--- src/rtl/fmul_norm_round.sv ---
// rtl/fmul_norm_round.sv - FP32 multiply normalize/round/pack two-stage pipeline
module fmul_norm_round #(
  parameter int EXP_W = 10,
  parameter int LZC_W = 6
) (
  input  logic             clk,
  input  logic             rst_n,
  input  logic             in_valid,
  output logic             in_ready,
  input  logic [63:0]      in_prod,
  input  logic             in_sign,
  input  logic [EXP_W-1:0] in_exp_sum,
  input  logic             in_nan,
  input  logic             in_nv,
  input  logic             in_inf,
  input  logic             in_zero,
  input  logic [2:0]       in_rm,
  output logic             out_valid,
  input  logic             out_ready,
  output logic [31:0]      out_result,
  output logic [4:0]       out_fflags
);

  // One extra bit so exp_sum + 1 - lz never wraps.
  localparam int E_W = EXP_W + 1;

  localparam logic signed [E_W-1:0] E_ONE  = E_W'(1);
  localparam logic signed [E_W-1:0] E_MAX  = E_W'(255);
  localparam logic signed [E_W-1:0] SH_MAX = E_W'(49);

  localparam logic [2:0] RM_RNE = 3'b000;
  localparam logic [2:0] RM_RTZ = 3'b001;
  localparam logic [2:0] RM_RDN = 3'b010;
  localparam logic [2:0] RM_RUP = 3'b011;
  localparam logic [2:0] RM_RMM = 3'b100;

  // Handshake
  logic s1_valid;
  logic s1_adv;
  logic s2_adv;

  assign s2_adv   = ~out_valid | out_ready;
  assign s1_adv   = ~s1_valid | s2_adv;
  assign in_ready = s1_adv;

  // Upper product bits are always zero from the multiplier.
  logic unused_prod_hi;
  assign unused_prod_hi = ^in_prod[63:48];

  // Stage 1 combinational: normalize and denormalize
  logic [LZC_W-1:0]      lz;
  logic [47:0]           m_norm;
  logic signed [E_W-1:0] exp_ext;
  logic signed [E_W-1:0] lz_ext;
  logic signed [E_W-1:0] e_norm;
  logic signed [E_W-1:0] sh_full;
  logic [LZC_W-1:0]      sh;
  logic [47:0]           m_d;
  logic signed [E_W-1:0] e_d;
  logic                  sticky_d;

  // Leading-zero count over the 48-bit product; highest set bit wins.
  always_comb begin
    lz = LZC_W'(48);
    for (int i = 0; i < 48; i++) begin
      if (in_prod[i]) lz = LZC_W'(47 - i);
    end
  end

  assign m_norm  = in_prod[47:0] << lz;
  assign exp_ext = {in_exp_sum[EXP_W-1], in_exp_sum};
  assign lz_ext  = {{(E_W-LZC_W){1'b0}}, lz};
  assign e_norm  = exp_ext + E_ONE - lz_ext;

  // Gradual underflow: shift right into the subnormal range, keep a sticky.
  always_comb begin
    m_d      = m_norm;
    e_d      = e_norm;
    sticky_d = 1'b0;
    sh_full  = '0;
    sh       = '0;
    if (e_norm < E_ONE) begin
      sh_full  = E_ONE - e_norm;
      sh       = (sh_full > SH_MAX) ? LZC_W'(49) : sh_full[LZC_W-1:0];
      m_d      = m_norm >> sh;
      sticky_d = |(m_norm & ~({48{1'b1}} << sh));
      e_d      = '0;
    end
  end

  // Stage 1 registers
  logic [47:0]           s1_m;
  logic signed [E_W-1:0] s1_e;
  logic                  s1_sticky;
  logic                  s1_sign;
  logic [2:0]            s1_rm;
  logic                  s1_nan;
  logic                  s1_nv;
  logic                  s1_inf;
  logic                  s1_zero;

  // Capture normalized operand whenever stage 1 may advance.
  always_ff @(posedge clk or negedge rst_n) begin
    if (!rst_n) begin
      s1_valid  <= 1'b0;
      s1_m      <= '0;
      s1_e      <= '0;
      s1_sticky <= 1'b0;
      s1_sign   <= 1'b0;
      s1_rm     <= '0;
      s1_nan    <= 1'b0;
      s1_nv     <= 1'b0;
      s1_inf    <= 1'b0;
      s1_zero   <= 1'b0;
    end else if (s1_adv) begin
      s1_valid <= in_valid;
      if (in_valid) begin
        s1_m      <= m_d;
        s1_e      <= e_d;
        s1_sticky <= sticky_d;
        s1_sign   <= in_sign;
        s1_rm     <= in_rm;
        s1_nan    <= in_nan;
        s1_nv     <= in_nv;
        s1_inf    <= in_inf;
        s1_zero   <= in_zero | ~|in_prod[47:0];
      end
    end
  end

  // Stage 2 combinational: round, overflow, specials, pack
  logic [23:0]           q;
  logic                  g;
  logic                  st;
  logic                  inexact;
  logic                  inc;
  logic [24:0]           q_r;
  logic signed [E_W-1:0] e_r;
  logic                  ovf_inf;
  logic [31:0]           res_d;
  logic [4:0]            flags_d;

  // Rounding increment, carry renormalization and result selection.
  always_comb begin
    q       = s1_m[47:24];
    g       = s1_m[23];
    st      = |s1_m[22:0] | s1_sticky;
    inexact = g | st;
    case (s1_rm)
      RM_RNE:  inc = g & (st | q[0]);
      RM_RTZ:  inc = 1'b0;
      RM_RDN:  inc = s1_sign & inexact;
      RM_RUP:  inc = ~s1_sign & inexact;
      RM_RMM:  inc = g;
      default: inc = 1'b0;
    endcase
    q_r = {1'b0, q} + {24'b0, inc};
    e_r = s1_e;
    if (q_r[24]) begin
      q_r = q_r >> 1;
      e_r = e_r + E_ONE;
    end
    if ((s1_e == '0) && q_r[23]) e_r = E_ONE;
    ovf_inf = (s1_rm == RM_RNE) || (s1_rm == RM_RMM) ||
              ((s1_rm == RM_RUP) && !s1_sign) ||
              ((s1_rm == RM_RDN) && s1_sign);
    res_d   = {s1_sign, e_r[7:0], q_r[22:0]};
    flags_d = {3'b000, (s1_e == '0) & inexact, inexact};
    if (s1_nan) begin
      res_d   = 32'h7FC0_0000;
      flags_d = {s1_nv, 4'b0000};
    end else if (s1_inf) begin
      res_d   = {s1_sign, 8'hFF, 23'h0};
      flags_d = 5'b00000;
    end else if (s1_zero) begin
      res_d   = {s1_sign, 31'h0};
      flags_d = 5'b00000;
    end else if (e_r >= E_MAX) begin
      res_d   = ovf_inf ? {s1_sign, 8'hFF, 23'h0} : {s1_sign, 8'hFE, 23'h7F_FFFF};
      flags_d = 5'b00101;
    end
  end

  // Output registers; data held while stalled downstream.
  always_ff @(posedge clk or negedge rst_n) begin
    if (!rst_n) begin
      out_valid  <= 1'b0;
      out_result <= '0;
      out_fflags <= '0;
    end else if (s2_adv) begin
      out_valid <= s1_valid;
      if (s1_valid) begin
        out_result <= res_d;
        out_fflags <= flags_d;
      end
    end
  end

endmodule

--- config.mk ---
export PLATFORM = asap7
export DESIGN_NAME = fmul_norm_round
export DESIGN_NICKNAME = d
export VERILOG_FILES = /design/src/rtl/fmul_norm_round.sv
export SDC_FILE = /design/constraint.sdc
export NUM_CORES = 1
export LEC_CHECK = 0
export BUFFER_PORTS_ARGS = -buffer_cell BUFx2_ASAP7_75t_R
export CAP_MARGIN = 20
export CORE_UTILIZATION = 60
export CORNER = TC
export CTS_BUF_LIST = BUFx16f_ASAP7_75t_R
export DETAILED_ROUTE_END_ITERATION = 12
export PLACE_DENSITY_LB_ADDON = 0.08
export SYNTH_ARGS = -nofsm -noshare
export SYNTH_HDL_FRONTEND = slang
export SYNTH_SLANG_ARGS = --single-unit
--- constraint.sdc ---
# times in ps, capacitances in fF
create_clock -name clk -period 1320 [get_ports clk]
set_input_delay 66 -clock clk [delete_from_list [all_inputs] [get_ports clk]]
set_output_delay 66 -clock clk [all_outputs]
set_load 2 [all_outputs]
After elaboration in Yosys (flattened, before gate mapping)
Cells that the tools add are included.

Word-level logic and storage cells: 122. Flip-flop bits (word level): 107.

Order comparisons: 3. Bitwise gates (word level): 15. Reductions and logical operators: 15. Multiplexer cells: 65. Equality and inequality tests: 3. Add/subtract/negate cells: 5. Shift-type cells: 3.

Operators by type and width (count): $mux W6 (45); $reduce_or A48 Y1 (2); $mux W31 (3); $and A48 B48 Y48 (1); $mux W24 (2); $mux W48 (1); $not A48 Y48 (1); $shl A48 B6 Y48 (1); $shl A48 B6 Y48 const A (1); $shr A48 B6 Y48 (1); $mux W11 (3); $mux W32 (1); $add A24 B1 Y25 (1); $mux W5 (5); $reduce_or A23 Y1 (1); $add A10 B2 Y11 const B (1); $add A11 B2 Y11 const B (1); $ge A11 B9 Y1 const B (1); $gt A11 B7 Y1 const B (1); $logic_not A11 Y1 (1); $lt A11 B2 Y1 const B (1); $sub A11 B7 Y11 (1); $sub A2 B11 Y11 const A (1); $mux W3 (3); 12 further kinds (29).

Depth between registers and ports, before layout
Gate-level depths: netlist of run 1.

Depth after elaboration: 57. Gate-level depth with buffers: 31. Gate-level depth less buffers: 28.

Least setup slack after synthesis of run 1
No wires, ideal clock.

Kind: input-to-reg. Start: input port in_prod[42]. End: register s1_m[7]. Setup slack: 342.9 ps. Data arrival time: 954.7 ps. Library setup time: 22.4 ps. Stages on the path: 30. Required time: 1297.6 ps. Path buffers: 7. Cells stage by stage: BUFx3 > OR4x1 > OR2x2 > BUFx6f > NOR2x2 > OAI21x1 > BUFx2 > BUFx2 > NAND2x1 > FAx1 > INVx1 > AOI211x1 > OA211x2 > NOR2x1 > INVx1 > AO31x2 > AOI21x1 > XNOR2x2 > OR5x1 > OA21x2 > BUFx6f > AO22x1 > BUFx2 > BUFx3 > NAND2x1 > OAI22x1 > AO221x1 > OR3x1 > OA211x2 > AOI21x1.

Cells in the longest elaborated chain, start to end: 12. Elaborated cells between the ends (all ways): 14. Those cells by class: 2 x add/sub; 2 x order compare; 2 x shift; 8 x mux.

RTL lines: start: declaration (RTL line 10) `input logic [63:0] in_prod,`; $mux W6 (6 in series) (RTL line 66) `if (in_prod[i]) lz = LZC_W'(47 - i);`; $sub A11 B7 Y11 (RTL line 73) `assign e_norm = exp_ext + E_ONE - lz_ext;`; $sub A2 B11 Y11 (RTL line 83) `sh_full = E_ONE - e_norm;`; $gt A11 B7 Y1 (RTL line 84) `sh = (sh_full > SH_MAX) ? LZC_W'(49) : sh_full[LZC_W-1:0];`; $mux W6 (RTL line 84); $shr A48 B6 Y48 (RTL line 85) `m_d = m_norm >> sh;`; $mux W48 (*) (RTL line 82) `if (e_norm < E_ONE) begin`; end signal: assignment (RTL line 118) `s1_m <= m_d;`; end: declaration (RTL line 92) `logic [47:0] s1_m;`.

Every way passes the cells marked *; elsewhere a longest branch is shown, timed or not. A chain may end at the register's enable or synchronous reset.

Worst setup path in the final report of run 1
Start: input port in_prod[10]. End: register s1_sticky.

Cells in the longest elaborated chain, start to end: 47. Elaborated cells between the ends (all ways): 49. Those cells by class: 2 x add/sub; 2 x order compare; 2 x shift; 40 x mux; 2 x bitwise; 1 x reduce/logical.

RTL lines: $mux W6 (38 in series) (RTL line 66); $sub A11 B7 Y11 (RTL line 73); $sub A2 B11 Y11 (RTL line 83); $gt A11 B7 Y1 (RTL line 84); $mux W6 (RTL line 84); $shl A48 B6 Y48 (RTL line 86) `sticky_d = |(m_norm & ~({48{1'b1}} << sh));`; $not A48 Y48 (RTL line 86); $and A48 B48 Y48 (RTL line 86); $reduce_or A48 Y1 (RTL line 86); $mux W1 (*) (RTL line 82); end signal: assignment (RTL line 120) `s1_sticky <= sticky_d;`; end: declaration (RTL line 94) `logic s1_sticky;`.

Marks and branches as above.

==> run_results.csv, run 1 <==
group,metric,value,unit
routing,drt-vias-per-instance,9.64,
setup_path,cp-end-kind,"flip-flop",
power_and_ir_drop,power.internal,312,uW
power_and_ir_drop,switching_share,46.0,%
clock_tree,clock_latency,51,ps
finish,fillers,2073,
die,die_w,21.2,um
run,drv_cap,0,
clock_tree,cts-root-buf,"BUFx16f",
clock_tree,clk_transition_reported_paths,13,ps
setup_path,crit_type,"input port to flip-flop",
die,start_util,61.3,%
die,core.rowCount,70,
clock_tree,cts_made_buffers,9,
setup_path,slowest_stage,"AO32x1",
setup_path,slowest_delay,79,ps
synthesis,synthArstFlopShare,100,%
synthesis,syn_area,222,um^2
grt,grt_pass1_wl,9.78,mm
synthesis,syn_area_per_cell,0.116,um^2
clock_tree,cts_resized,0,
synthesis,ys.flop_type,"DFFASRHQNx1",
clock_tree,cts.sinks,105,
place,hpwl,5.11,mm
synthesis,synth-seq-area-share,17.9,%
synthesis,ys_ff_latch,105,
sta,hold_viol,0,
grt,grt_usage,16.9,%
routing,wire_per_inst,3.07,um
clock_tree,clk_path_buf_depth,2,
routing,drc,0,
power_and_ir_drop,combPwrFrac,64.3,%
sta,clock_skew,5.48,ps
routing,routed_wl,6.60,mm
sta,timing.fmax,0.890,GHz
power_and_ir_drop,p_leak,168,nW
grt,grt_max_degree,65,
run_status,outcome,"completed",
sta,finalCritPeriodShare,85.1,%
setup_path,critPathLaunchType,"input port",
power_and_ir_drop,p_seq_share,20.6,%
sta,max-slew-margin-rel,38.4,%
sta,hold_slack,30.3,ps
clock_tree,cts_hold_buffers,0,
synthesis,yosys_warnings,1,
power_and_ir_drop,peakVddDrop,0.00106,V
setup_path,cp_common_cell,"AO21x1",
die,die-area,451,um^2
place,gp_congestion,0.710,
routing,num_vias,20688,
grt,grt.overflow.total,0,
power_and_ir_drop,switching_power,265,uW
die,fp.dieH,21.2,um
sta,setup-tns-final,0,ps
finish,post-route-util,64.2,%
finish,final_nets,2090,
place,place_inst,2131,
sta,rsz0062_at_grt,"false",
finish,finalNonFillerCells,2147,
synthesis,ys_types,49,
sta,setup_viol,0,
clock_tree,post-cts-setup-buffers,0,
power_and_ir_drop,powerDensity,2480,mW/mm^2
routing,postRouteAntennaNets,0,
setup_path,path_max_fanout,62,
grt,grt_pass1_vias,17572,
setup_path,cp_data_required_time,1359,ps
sta,worst_pin_slew,197,ps
place,port_buffers,107,
finish,drive_gt1_share,34.2,%
finish,synthToLayoutAreaGrowth,4.83,%
synthesis,syn_inst,1908,
sta,fin_crit,1124,ps
die,io_pins,125,
routing,firstDrtPassIters,5,
clock_tree,tritoncts,"built",
routing,drt-initial-drc-count,894,
power_and_ir_drop,clockPowerShare,15.2,%
die,core,362,um^2
clock_tree,ctsHtreeMaxLevel,3,
finish,diodes,0,
sta,drv_slew,0,
worst_hold_path,hp-class,"input port to flip-flop",
setup_path,cp_data_arrival_time,1163,ps
worst max-delay path: cells and delay by family:
family	cells	cell delay (ps)
adder cells (fa/ha/maj)	1	29
AND/OR/NAND/NOR	8	304
AO/OA/AOI/OAI	16	539
buffers and inverters	3	140
XOR/XNOR	1	40
placed cells by master (no fill, tap or decap), drive strengths merged, types with 30 or more instances in the layout:
cell type  count
AND2         138
AND3          84
AO21         233
AO221        102
AO32          45
AOI21         57
AOI211        30
BUF          142
DFFASRHQN    105
INV          147
NAND2         70
NOR2          65
OA21         134
OA211         78
OAI21         37
OR2           76
OR3           96
OR4           35
TIEHI        105
XNOR2         39
layout make-up:
| class | instances | area [um^2] | area share, % |
|---|---|---|---|
| well taps | 140 | 4.08 | 1.75 |
| flip-flops and latches | 105 | 39.8 | 17.1 |
| multi-input cells | 1506 | 164 | 70.6 |
| inverters | 141 | 6.17 | 2.65 |
| tie cells | 106 | 4.64 | 1.99 |
| clock buffers | 9 | 2.89 | 1.24 |
| clock inverters | 7 | 0.744 | 0.320 |
| repair buffers | 133 | 10.2 | 4.39 |
registers in the layout (all words and copies together), names as in the netlist:
signal,cells
out_fflags,4
out_result,32
out_valid,1
s1_e,10
s1_inf,1
s1_m,48
s1_nan,1
s1_nv,1
s1_rm,3
s1_sign,1
s1_sticky,1
s1_valid,1
s1_zero,1
final timing paths:
path | start | endpoint | slack (ps) | cells after the start
min in group asynchronous | rst_n | s1_m[11]$_DFFE_PN0P_ | 40 | 1
hold reg to reg | out_fflags[4]$_DFFE_PN0P_ | out_fflags[4]$_DFFE_PN0P_ | 57 | 1
max in group asynchronous | rst_n | s1_sticky$_DFFE_PN0P_ | 1114 | 2
setup / recovery | in_prod[10] | s1_sticky$_DFFE_PN0P_ | 196 | 29
hold / removal | out_ready | out_valid$_DFFE_PN0P_ | 30 | 2
setup reg to reg | s1_rm[0]$_DFFE_PN0P_ | out_result[22]$_DFFE_PN0P_ | 451 | 21
Yosys cell counts, drive strengths merged, types with 3 or more instances:
master     instances  area (um^2)
AO32              45         5.25
OR4               35         3.57
OAI21             37         4.32
OAI22             11         1.60
OR3               96         8.40
XOR2               7         1.12
AO21             233         20.4
OA211             78         9.10
AO221            102         14.9
NOR2              65         5.80
AND5               6        0.700
AOI211            30         5.25
INV              141         6.17
NAND3              3        0.481
OA31               5         1.09
AO33               7         1.02
OA222              6         1.05
AND3              84         7.35
AO222              7         1.22
OR5               14         1.63
DFFASRHQN        105         39.8
NAND2             70         6.12
AND2             138         12.1
BUF              154         11.8
AO211              9         2.10
OA21             134         13.7
XNOR2             39         6.28
OA22              17         2.48
AO22              27         3.54
AOI22             23         3.35
AO31               8         1.87
AOI21             57         6.65
AOI221             6         1.22
NOR3               4        0.642
AND4              21         2.14
OR2               76         6.65
power groups by stage:
stage          Sequential (mW)  Combinational, mW  Clock (mW)
2_1_floorplan            0.116              0.310           0
3_3_place_gp             0.120              0.360           0
3_5_place_dp             0.120              0.362           0
6_report                 0.119              0.371      0.0875
4_1_cts                  0.119              0.362      0.0879
5_1_grt                  0.120              0.379      0.0906
layer usage:
| layer | vias up | wire length, um | global-route usage (%) |
|---|---|---|---|
| M6 | 0 | 0 | 0 |
| M1 | 7290 | - | - |
| M3 | 2261 | 3250 | 35.3 |
| M2 | 10882 | 1910 | 36.3 |
| M5 | 4 | 323 | 4.97 |
| M7 | - | 0 | 0 |
| M4 | 251 | 1110 | 5.51 |
metrics by stage:
| stage | cell area (um^2) | total power [mW] | setup WS, ps |
|---|---|---|---|
| final | 233 | 0.577 | 196 |
| after global routing | 233 | 0.590 | 190 |
| after CTS | 233 | 0.569 | 235 |
| after detailed placement | 229 | 0.482 | 185 |
| after global placement | 229 | 0.479 | 196 |
| after floorplan | 227 | 0.426 | 343 |
cells by family (layout without fill, tap and decap cells):
kind of cell | count (synthesis) | count (layout) | synth area share, %
flip-flops | 105 | 105 | 17.9
buffers and inverters | 295 | 290 | 8.07
AND/OR/NAND/NOR | 612 | 612 | 25.1
XOR/XNOR | 46 | 46 | 3.34
adder cells (fa/ha/maj) | 4 | 4 | 0.302
other | 2 | 106 | 0.0394
AO/OA/AOI/OAI | 844 | 844 | 45.3
(Power assumes the default switching activity.)
==> run 2: changes to the inputs <==
Settings changed: CTS_BUF_LIST BUFx16f_ASAP7_75t_R to not set.
==> run_results.csv, run 2 (synthesis gave the netlist of run 1 again) <==
group,metric,value,unit
run_status,outcome,"completed",
place,place_inst,2131,
die,fp.dieH,21.2,um
die,start_util,61.3,%
finish,final_common_cell,"AO21x1",
grt,grt_pass1_vias,17528,
setup_path,cp_common_cell,"AO21x1",
sta,setup_viol,0,
setup_path,cp-end-kind,"flip-flop",
sta,worst_pin_slew,200,ps
clock_tree,tritoncts,"built",
worst_hold_path,hp-class,"input port to flip-flop",
sta,timing.fmax,0.917,GHz
power_and_ir_drop,powerDensity,2340,mW/mm^2
power_and_ir_drop,totalPowerFinal,541,uW
power_and_ir_drop,switching_power,259,uW
sta,finalCritPeriodShare,82.6,%
die,core,362,um^2
clock_tree,cts_resized,0,
clock_tree,clk_path_buf_depth,2,
clock_tree,cts.sinks,105,
setup_path,cp_data_required_time,1379,ps
power_and_ir_drop,power.internal,282,uW
routing,drt-initial-drc-count,895,
setup_path,cp_data_arrival_time,1149,ps
sta,setup-tns-final,0,ps
clock_tree,ctsHtreeMaxLevel,3,
sta,drv_slew,0,
finish,post-route-util,63.8,%
finish,diodes,0,
sta,clock_skew,6.96,ps
finish,reg_top3,"s1_m: 48 flops, out_result: 32 flops, s1_e: 10 flops",
grt,grt_usage,16.8,%
sta,fin_crit,1090,ps
setup_path,slowest_delay,79,ps
clock_tree,cts_made_buffers,9,
setup_path,critPathLaunchType,"input port",
die,die-area,451,um^2
power_and_ir_drop,p_seq_share,21.8,%
grt,grt_max_degree,65,
finish,fillers,2082,
grt,grt.overflow.total,0,
clock_tree,cts-root-buf,"BUFx4",
power_and_ir_drop,peakVddDrop,0.000849,V
routing,wirelength_m2,1.89,mm
routing,firstDrtPassIters,5,
finish,final_nets,2090,
routing,dr_wl_m4,1.12,mm
die,die_w,21.2,um
place,hpwl,5.11,mm
finish,finalNonFillerCells,2147,
routing,wl_m3,3.23,mm
power_and_ir_drop,p_leak,165,nW
sta,hold_viol,0,
finish,final_cell_mix,"AO21x1 (229), INVx1 (141), AND2x2 (137), OA21x2 (134), BUFx2 (107)",
die,core.rowCount,70,
sta,max-slew-margin-rel,37.4,%
power_and_ir_drop,combPwrFrac,68.6,%
setup_path,crit_type,"input port to flip-flop",
finish,top_register,"s1_m",
routing,drc,0,
place,gp_congestion,0.710,
routing,num_vias,20541,
power_and_ir_drop,clockPowerShare,9.7,%
routing,routed_wl,6.57,mm
routing,drt-vias-per-instance,9.57,
finish,synthToLayoutAreaGrowth,4.06,%
place,port_buffers,107,
clock_tree,cts_hold_buffers,0,
grt,grt_pass1_wl,9.75,mm
run,drv_cap,0,
place,place_area,229,um^2
die,io_pins,125,
finish,largest_register_ffs,48,
clock_tree,clk_transition_reported_paths,32,ps
finish,drive_gt1_share,34.3,%
setup_path,slowest_stage,"AO32x1",
clock_tree,clock_latency,69,ps
routing,postRouteAntennaNets,0,
setup_path,path_max_fanout,62,
power_and_ir_drop,switching_share,47.9,%
finish,final_cell_area,231,um^2
clock_tree,post-cts-setup-buffers,0,
routing,wire_per_inst,3.06,um
sta,rsz0062_at_grt,"false",
run 2: cell types whose count changed in the layout (fill, tap and decap cells not counted), sizes merged:
cell / delta
INV: -3
BUF: +3
run 2: stage by stage:
step	setup slack (ps)	hold WS, ps
floorplan	343	44.8
global placement	196	56.5
detailed placement	185	57.3
CTS	256	3.85
global route	213	0.732
finish	230	5.84
run 2: path summary, 6_finish.rpt:
kind	cells past startpoint	slack (ps)	end	from
max	29	230	s1_sticky$_DFFE_PN0P_	in_prod[10]
min	2	6	out_valid$_DFFE_PN0P_	out_ready
max reg2reg	21	453	out_result[22]$_DFFE_PN0P_	s1_rm[0]$_DFFE_PN0P_
min reg2reg	1	55	out_fflags[4]$_DFFE_PN0P_	out_fflags[4]$_DFFE_PN0P_
max in group asynchronous	2	1133	s1_sticky$_DFFE_PN0P_	rst_n
min in group asynchronous	1	16	s1_m[8]$_DFFE_PN0P_	rst_n
run 2: worst max-delay path, delay by kind of cell:
kind / cells / cell delay (ps)
adder cells (fa/ha/maj): 1 / 29
AO/OA/AOI/OAI: 16 / 539
AND/OR/NAND/NOR: 8 / 299
XOR/XNOR: 1 / 40
buffers and inverters: 3 / 152
run 2: cell type report:
type | instances | area, um^2 | area share (%)
multi-input combinational | 1506 | 164 | 71.1
timing repair buffer | 133 | 10.2 | 4.42
inverter | 141 | 6.17 | 2.67
tap | 140 | 4.08 | 1.77
sequential | 105 | 39.8 | 17.2
tie | 106 | 4.64 | 2.01
clock buffer | 12 | 1.34 | 0.581
clock inverter | 4 | 0.583 | 0.252
run 2: power groups by stage:
stage / combinational, mW / clock (mW) / sequential (mW)
2_1_floorplan: 0.310 / 0 / 0.116
3_3_place_gp: 0.360 / 0 / 0.120
3_5_place_dp: 0.362 / 0 / 0.120
4_1_cts: 0.362 / 0.0529 / 0.118
5_1_grt: 0.379 / 0.0554 / 0.119
6_report: 0.371 / 0.0522 / 0.118
run 2: metal layers:
layer | share of wire, % | vias to the layer above | track usage [%]
M1 | - | 7290 | -
M2 | 29 | 10744 | 36.3
M3 | 49 | 2232 | 35.1
M4 | 17 | 262 | 5.25
M5 | 4.8 | 13 | 5.19
M6 | 0.14 | 0 | 0
M7 | 0 | - | 0
==> run 3: changes to the inputs <==
Settings changed: ABC_AREA set to 1.
Clock period 1320 ps to 1030 ps, I/O delays scaled along.
==> run_results.csv, run 3 <==
group,metric,value,unit
run_status,outcome,"finished with violations",
run_status,violations,"hold timing",
synthesis,syn_area,238,um^2
sta,worst_pin_slew,253,ps
synthesis,yosys_warnings,1,
setup_path,slowest_stage,"AOI21x1",
clock_tree,clock_latency,77,ps
finish,final_nets,2427,
worst_hold_path,hp-class,"input port to async pin",
synthesis,synthArstFlopShare,100,%
finish,drive_gt1_share,18.7,%
routing,routed_wl,5.85,mm
routing,wirelength_m2,2.00,mm
clock_tree,clk_transition_reported_paths,34,ps
finish,post-route-util,64.5,%
clock_tree,cts-root-buf,"BUFx4",
finish,synthToLayoutAreaGrowth,6.04,%
synthesis,ys_ff_latch,105,
setup_path,crit_type,"input port to flip-flop",
routing,num_vias,19556,
power_and_ir_drop,p_leak,174,nW
run,drv_cap,0,
setup_path,cp-end-kind,"flip-flop",
finish,fillers,2353,
finish,final_common_cell,"AOI21x1",
setup_path,path_buf_inv,4,
finish,diodes,0,
setup_path,slowest_delay,60,ps
power_and_ir_drop,powerDensity,2810,mW/mm^2
setup_path,worstRegToRegCells,32,
die,core.rowCount,73,
setup_path,cp_common_cell,"AOI21x1",
synthesis,synth_common_cells,"AOI21x1 (276), NOR2x1 (271), NAND2x1 (259)",
finish,top_register,"s1_m",
synthesis,ys_types,44,
routing,drt-initial-drc-count,349,
synthesis,syn_area_per_cell,0.109,um^2
grt,grt_usage,14.6,%
sta,setup-tns-final,0,ps
die,core,392,um^2
sta,finalCritPeriodShare,96.6,%
setup_path,cp_data_required_time,1084,ps
clock_tree,ctsHtreeMaxLevel,3,
sta,clock_skew,9.10,ps
finish,reg_top3,"s1_m: 48 flops, out_result: 32 flops, s1_e: 10 flops",
grt,grt_max_degree,70,
finish,largest_register_ffs,48,
setup_path,reg2reg_to,"out_result[20]$_DFFE_PN0P_",
setup_path,rrSetupSlack,49,ps
routing,drt-vias-per-instance,7.86,
setup_path,cp_data_arrival_time,1050,ps
setup_path,r2r_start,"s1_sticky$_DFFE_PN0P_",
routing,drc,0,
synthesis,synth_area_leader_cell,"DFFASRHQNx1",
sta,drv_slew,0,
grt,grt_pass1_vias,17376,
sta,rsz0062_at_grt,"false",
setup_path,crit_family,"compound AO/OA/AOI/OAI gates",
setup_path,critPathLaunchType,"input port",
sta,setup_viol,0,
clock_tree,tritoncts,"built",
die,io_pins,125,
routing,wl_m3,3.01,mm
sta,timing.fmax,1.00,GHz
grt,grt_pass1_wl,9.04,mm
sta,hold_slack,-2.22,ps
die,die-area,481,um^2
synthesis,synth-seq-area-share,16.7,%
die,start_util,60.8,%
setup_path,path_max_fanout,55,
clock_tree,cts.sinks,105,
synthesis,synth.area.top_cells,"DFFASRHQNx1 (17%), AOI21x1 (14%), OAI21x1 (10%), NOR2x1 (10%), NAND2x1 (9.5%)",
routing,firstDrtPassIters,4,
place,hpwl,4.80,mm
synthesis,ys.flop_type,"DFFASRHQNx1",
sta,max-slew-margin-rel,20.9,%
finish,final_cell_mix,"AOI21x1 (276), NOR2x1 (271), NAND2x1 (259), INVx1 (250), OAI21x1 (213)",
clock_tree,clk_path_buf_depth,2,
die,die_w,21.9,um
synthesis,syn_inst,2190,
grt,grt.overflow.total,0,
power_and_ir_drop,peakVddDrop,0.00118,V
place,gp_congestion,0.647,
synthesis,yosysTopAreaCellShare,16.7,%
clock_tree,cts_made_buffers,9,
place,port_buffers,107,
die,fp.dieH,21.9,um
sta,fin_crit,995,ps
sta,hold_viol,9,
routing,dr_wl_m4,682,um
synthesis,synth_most_common_cell,"AOI21x1",
routing,postRouteAntennaNets,0,
routing,wire_per_inst,2.35,um
==> run 3: area by class of cell <==
cell class | instances | area, um^2 | area share [%]
clock buffers | 9 | 0.919 | 0.364
tie cells | 106 | 4.64 | 1.84
repair buffers | 162 | 13.4 | 5.30
flip-flops and latches | 105 | 39.8 | 15.8
inverters | 258 | 11.4 | 4.52
clock inverters | 6 | 1.24 | 0.491
multi-input cells | 1697 | 177 | 70.0
well taps | 146 | 4.26 | 1.69
==> run 3: kinds of logic (layout without fill, tap and decap cells) <==
logic type                 Yosys count  after routing  synth area share (%)
other                                2            106                0.0367
AOI/OAI and AO/OA                  819            819                  38.4
xor gates and xnor gates            27             27                  1.82
adders and majority gates            2              2                 0.171
buffers and inverters              386            435                  8.97
DFF                                105            105                  16.7
and+or+nand+nor                    849            849                  33.9
==> run 3: worst max-delay path by stage <==
stage                                      end                   from  cells past startpoint
finish                    s1_m[26]$_DFFE_PN0P_             in_prod[2]                     36
global route        out_result[20]$_DFFE_PN0P_  s1_sticky$_DFFE_PN0P_                     32
CTS                 out_result[20]$_DFFE_PN0P_  s1_sticky$_DFFE_PN0P_                     32
detailed placement        s1_m[36]$_DFFE_PN0P_             in_prod[2]                     36
global placement           s1_m[4]$_DFFE_PN0P_             in_prod[5]                     35
floorplan                 s1_m[37]$_DFFE_PN0P_             in_prod[4]                     35
==> run 3: repair_timing <==
item,CTS,global route
setup buffers,0,0
endpoints found under the hold margin,28,1
hold buffers,7,1
resized for setup,0,0
==> run 3: per-layer routing <==
layer / share of wire [%] / track usage (%) / up-vias
M1: - / - / 7495
M2: 34 / 33.4 / 10679
M3: 52 / 31.2 / 1247
M4: 12 / 3.25 / 129
M5: 2.5 / 2.73 / 6
M6: 0.051 / 0 / 0
M7: 0 / 0 / -
==> run 3: stage by stage <==
step                hold WS (ps)  setup WS, ps  power (mW)  instances  area, um^2
floorplan                   30.3          72.8       0.569       2294         243
global placement            57.9          3.50       0.637       2466         250
detailed placement          57.5         -8.16       0.640       2466         250
CTS                        0.722          52.9       0.703       2488         252
global route                3.53          22.9       0.733       2489         253
finish                     -2.22          34.6       0.708       2489         253
==> run 3: where the power goes <==
| part | switching (mW) | internal (mW) |
|---|---|---|
| logic | 0.328 | 0.174 |
| registers | 0.0153 | 0.126 |
| clock network | 0.0448 | 0.0196 |
| total | 0.388 | 0.320 |
